File: src/rtl/pc_gen.sv
`default_nettype none
// pc_gen: fetch PC generator with trap/redirect/stall handling and an optional PC trace buffer.
// Optional trace buffer enabled by defining macro PC_TRACE_EN; rev 1.0.

module pc_gen #(
  parameter int               WIDTH       = 32,
  parameter logic [WIDTH-1:0] RESET_VEC   = '0,
  parameter logic [WIDTH-1:0] TRAP_VEC    = WIDTH'(32'h0000_0100),
  parameter int               INC         = 4,
  parameter int               TRACE_DEPTH = 8
) (
  input  logic                         clk,
  input  logic                         rst,
  input  logic                         stall,
  input  logic                         redirect_valid,
  input  logic [WIDTH-1:0]             redirect_target,
  input  logic                         trap_valid,
  output logic [WIDTH-1:0]             pc,
  output logic                         pc_valid,
  output logic                         misalign_err,
  input  logic [$clog2(TRACE_DEPTH)-1:0] trace_idx,
  output logic [WIDTH-1:0]             trace_pc,
  output logic [$clog2(TRACE_DEPTH):0] trace_count
);

  localparam int IDXW = $clog2(TRACE_DEPTH);

  typedef enum logic [1:0] {
    IDLE   = 2'd0,
    RUN    = 2'd1,
    BUBBLE = 2'd2
  } state_t;

  state_t           state;
  state_t           state_next;
  logic [WIDTH-1:0] pc_next;
  logic             pc_valid_next;
  logic             misalign_next;
  logic [WIDTH-1:0] redirect_aligned;

  assign redirect_aligned = {redirect_target[WIDTH-1:2], 2'b00};

  always_ff @(posedge clk) begin
    if (rst) begin
      state        <= IDLE;
      pc           <= RESET_VEC;
      pc_valid     <= 1'b0;
      misalign_err <= 1'b0;
    end else begin
      state        <= state_next;
      pc           <= pc_next;
      pc_valid     <= pc_valid_next;
      misalign_err <= misalign_next;
    end
  end

  // RUN and BUBBLE share trap/redirect handling; only the fall-through differs.
  always_comb begin
    state_next    = state;
    pc_next       = pc;
    pc_valid_next = pc_valid;
    misalign_next = 1'b0;
    case (state)
      IDLE: begin
        state_next    = RUN;
        pc_valid_next = 1'b1;
      end
      RUN, BUBBLE: begin
        if (trap_valid) begin
          pc_next       = TRAP_VEC;
          pc_valid_next = 1'b0;
          state_next    = BUBBLE;
        end else if (redirect_valid) begin
          pc_next       = redirect_aligned;
          pc_valid_next = 1'b0;
          state_next    = BUBBLE;
          misalign_next = |redirect_target[1:0];
        end else if (state == BUBBLE) begin
          pc_valid_next = 1'b1;
          state_next    = RUN;
        end else if (!stall) begin
          pc_next = pc + WIDTH'(INC);
        end
      end
      default: begin
        state_next    = IDLE;
        pc_valid_next = 1'b0;
      end
    endcase
  end

`ifdef PC_TRACE_EN
  generate
    if (1) begin : g_trace
      logic [WIDTH-1:0] trace_mem [TRACE_DEPTH];
      logic [IDXW-1:0]  wptr;
      logic [IDXW-1:0]  rptr;
      logic [IDXW:0]    count;
      logic             trace_we;

      assign trace_we = (state == RUN) && pc_valid && !stall &&
                        !trap_valid && !redirect_valid;

      always_ff @(posedge clk) begin
        if (rst) begin
          wptr  <= '0;
          count <= '0;
        end else if (trace_we) begin
          wptr <= wptr + IDXW'(1);
          if (count != (IDXW+1)'(TRACE_DEPTH)) begin
            count <= count + (IDXW+1)'(1);
          end
        end
      end

      always_ff @(posedge clk) begin
        if (!rst && trace_we) begin
          trace_mem[wptr] <= pc;
        end
      end

      // Index 0 is the newest entry, i.e. the slot just behind the write pointer.
      assign rptr        = wptr - IDXW'(1) - trace_idx;
      assign trace_pc    = ({1'b0, trace_idx} < count) ? trace_mem[rptr] : '0;
      assign trace_count = count;
    end
  endgenerate
`else
  logic unused_trace_idx;
  assign unused_trace_idx = ^trace_idx;
  assign trace_pc         = '0;
  assign trace_count      = '0;
`endif

endmodule

`default_nettype wire

File: config.mk
export PLATFORM = asap7
export DESIGN_NAME = pc_gen
export DESIGN_NICKNAME = d
export VERILOG_FILES = /design/src/rtl/pc_gen.sv
export SDC_FILE = /design/constraint.sdc
export NUM_CORES = 1
export LEC_CHECK = 0
export BUFFER_PORTS_ARGS = -buffer_cell BUFx3_ASAP7_75t_R
export CAP_MARGIN = 20
export CORE_MARGIN = 0.5
export CORE_UTILIZATION = 35
export CORNER = TC
export DETAILED_ROUTE_END_ITERATION = 6
export GPL_TIMING_DRIVEN = 0
export PLACE_DENSITY = 0.58
export SKIP_CTS_REPAIR_TIMING = 1
export SYNTH_ARGS = -nofsm -noshare
export SYNTH_HDL_FRONTEND = slang
export SYNTH_SLANG_ARGS = --single-unit
export TNS_END_PERCENT = 100
File: constraint.sdc
# times in ps, capacitances in fF
create_clock -name clk -period 430 [get_ports clk]
set_clock_uncertainty 15 [all_clocks]
set_input_delay 64.5 -clock clk [delete_from_list [all_inputs] [get_ports clk]]
set_output_delay 64.5 -clock clk [all_outputs]
set_load 1 [all_outputs]
==> results.json <==
{
  "ys_ff_latch": 33,
  "drt-pass1-iter-count": 4,
  "relSlewSlack_pct": 79.1,
  "dr_total_vias": 3391,
  "reg2reg_to": "pc[19]$_SDFFE_PP0P_",
  "p_per_area_mw_per_mm2": 4910,
  "htreeDepth": 2,
  "crit_slowest_cell": "DFFHQNx1",
  "cts_buffer_depth": 2,
  "drive_gt1_share_pct": 44.2,
  "rrSetupSlack_ps": 82,
  "hold_path.class": "in2reg",
  "cts_tree": "done",
  "synth_area_sq_um": 37.0,
  "cp.arrival_ps": 384,
  "start_util_pct": 36.3,
  "start_kind": "flop",
  "critical_path_required_ps": 466,
  "switching_share_pct": 32.7,
  "dp_cells": 510,
  "via_per_inst": 6.56,
  "die_w_microns": 11.3,
  "synth-async-reset-ratio_pct": 0,
  "hp-start": "rst",
  "peakVddDrop_mv": 1.31,
  "whs_path_depth": 3,
  "grt_pass1_wl_microns": 1540,
  "cts.sinks": 33,
  "p_comb_share_pct": 32.9,
  "busiest_layer": "M2",
  "fin_tns_setup_ps": 0,
  "placed_area_sq_um": 46.6,
  "critPathKind": "reg2reg",
  "hold_viol": 0,
  "r2r_start": "pc[9]$_SDFFE_PP0P_",
  "clkPwrFrac_pct": 21.8,
  "first_global_vias": 3218,
  "clockRootBuffer": "BUFx2",
  "p_leak_uw": 0.0446,
  "grt_start_max_net_pins": 11,
  "grt_usage_pct": 9.84,
  "place_congestion": 0.565,
  "drc": 0,
  "cp-end-kind": "flop",
  "rsz0062_at_grt": "false",
  "worst_pin_slew_ps": 67.0,
  "holdPathEnd": "state[1]$_SDFFE_PP0P_",
  "core.rowCount": 37,
  "crit_fanout": 9,
  "finalCriticalPeriod_ps": 348,
  "gr-total-overflow": 0,
  "mostFrequentLayoutCell": "BUFx3",
  "internal_power_uw": 156,
  "postRouteAntennaNets": 0,
  "final_cell_mix": "69 x BUFx3, 62 x BUFx2, 43 x INVx1",
  "power_switching_uw": 75.7,
  "numCtsBuffers": 5,
  "totalPowerFinal_uw": 232,
  "antennaDiodeCount": 0,
  "io_pins": 110,
  "routedWlPerCell_microns": 1.95,
  "finalSetupViolCount": 0,
  "clock_latency_ps": 53,
  "pwr-share-seq_pct": 45.4,
  "syn_inst": 332,
  "synthFlopType": "DFFHQNx1",
  "routed_wl_microns": 1010,
  "synth_area_per_cell_sq_um": 0.111,
  "drv_slew": 0,
  "numPortBuffers": 67,
  "max_freq_mhz": 2880,
  "cp_cell_sequence": "OR5x2, OR3x1, BUFx6f, OR5x1, AO221x1, OA211x2",
  "use_m2_pct": 22.1,
  "n_fill_cell": 621,
  "reg2regPathDepth": 6,
  "gr-usage-m3_pct": 19.3,
  "drv_cap": 0,
  "core_sq_um": 102,
  "clk_pin_slew_ps": 33,
  "area_growth_pct": 27.6,
  "critPathMaxStageDelay_ps": 78,
  "finalCritPeriodShare_pct": 80.9,
  "final_cells": 517,
  "die_height_microns": 11.3,
  "synth_warnings": 1,
  "drtIter0Drc": 69,
  "grtUsagem4_pct": 2.81,
  "yosysSeqAreaShare_pct": 26.0,
  "nets": 483,
  "final_area_sq_um": 47.2,
  "place_hpwl_microns": 758,
  "die_area_sq_um": 127,
  "ys_types": 32,
  "status": "finished clean"
}
state kept, by name, indices dropped and copies added, names as in the netlist:
signal and count:
pc 30, state 2, misalign_err 1
cells by family after synthesis:
logic type | Yosys count | share of synthesized area [%]
adders and majority gates | 1 | 0.355
DFF | 33 | 26.0
xor gates and xnor gates | 1 | 0.434
other | 1 | 0.118
buffers and inverters | 103 | 17.4
AOI/OAI and AO/OA | 103 | 32.5
and+or+nand+nor | 90 | 23.2
synth_stat cells (all sizes together) (2+ instances only):
cell type | n | share of area (%)
AO221 | 7 | 2.8
AOI21 | 11 | 3.5
NAND2 | 15 | 3.5
DFFHQN | 33 | 26
AND4 | 3 | 0.83
AO32 | 20 | 6.3
NOR2 | 11 | 2.6
AO21 | 20 | 4.7
OA211 | 12 | 3.8
AND2 | 14 | 3.3
OR5 | 4 | 1.3
OA21 | 22 | 6.1
OR2 | 7 | 1.7
AND3 | 3 | 0.71
OR4 | 15 | 4.2
AO22 | 2 | 0.71
AOI221 | 3 | 1.7
OR3 | 14 | 3.3
NOR3 | 4 | 1.7
AOI211 | 3 | 1.4
BUF | 60 | 12
INV | 43 | 5.1
worst max path at each step:
| stage | start | end |
|---|---|---|
| detailed placement | pc[13]$_SDFFE_PP0P_ | pc[19]$_SDFFE_PP0P_ |
| CTS | pc[13]$_SDFFE_PP0P_ | pc[19]$_SDFFE_PP0P_ |
| global route | pc[9]$_SDFFE_PP0P_ | pc[19]$_SDFFE_PP0P_ |
| finish | pc[9]$_SDFFE_PP0P_ | pc[19]$_SDFFE_PP0P_ |
| global placement | pc[9]$_SDFFE_PP0P_ | pc[19]$_SDFFE_PP0P_ |
| floorplan | pc[3]$_SDFFE_PP0P_ | pc[19]$_SDFFE_PP0P_ |
cell type report:
class                      count  area [sq um]  share of cell area, %
buffer                        60          4.55                   9.64
clock buffer                   7         0.554                   1.17
inverter                      43          1.88                   3.99
multi-input combinational    195          20.9                   44.3
sequential                    33          9.62                   20.4
tap                           74          2.16                   4.57
tie                           38          1.66                   3.52
timing repair buffer          67          5.86                   12.4
critical path, delay by kind of cell (launching register included):
kind            cells  cell delay [ps]
simple gates        3              162
flops               1               78
compound gates      2               66
buf+inv             1               23
stage by stage:
step	worst slack (ps)	hold slack [ps]	utilization [%]
3_3_place_gp	88.8	56.7	45.7
3_5_place_dp	89.3	57.5	45.7
4_1_cts	84.4	15.3	46.3
5_1_grt	77.3	13.4	46.3
6_report	82.2	15.8	46.3
2_1_floorplan	104	50.7	-
layer usage:
layer / up-vias / part of all wire, % / routed length (microns)
M7: - / 0 / 0
M6: 0 / 0 / 0
M5: 0 / 5.3 / 53
M4: 75 / 8.8 / 89
M3: 243 / 47 / 473
M2: 1747 / 39 / 393
M1: 1326 / - / -
power by group through the flow:
stage	clock network [uW]	registers (uW)	logic [uW]
floorplan	0	108	53.1
global placement	0	109	75.6
detailed placement	0	109	75.8
CTS	50.1	105	76.0
global route	52.5	106	80.0
finish	50.4	105	76.1
Note: power is estimated with default switching activity, not from simulation.
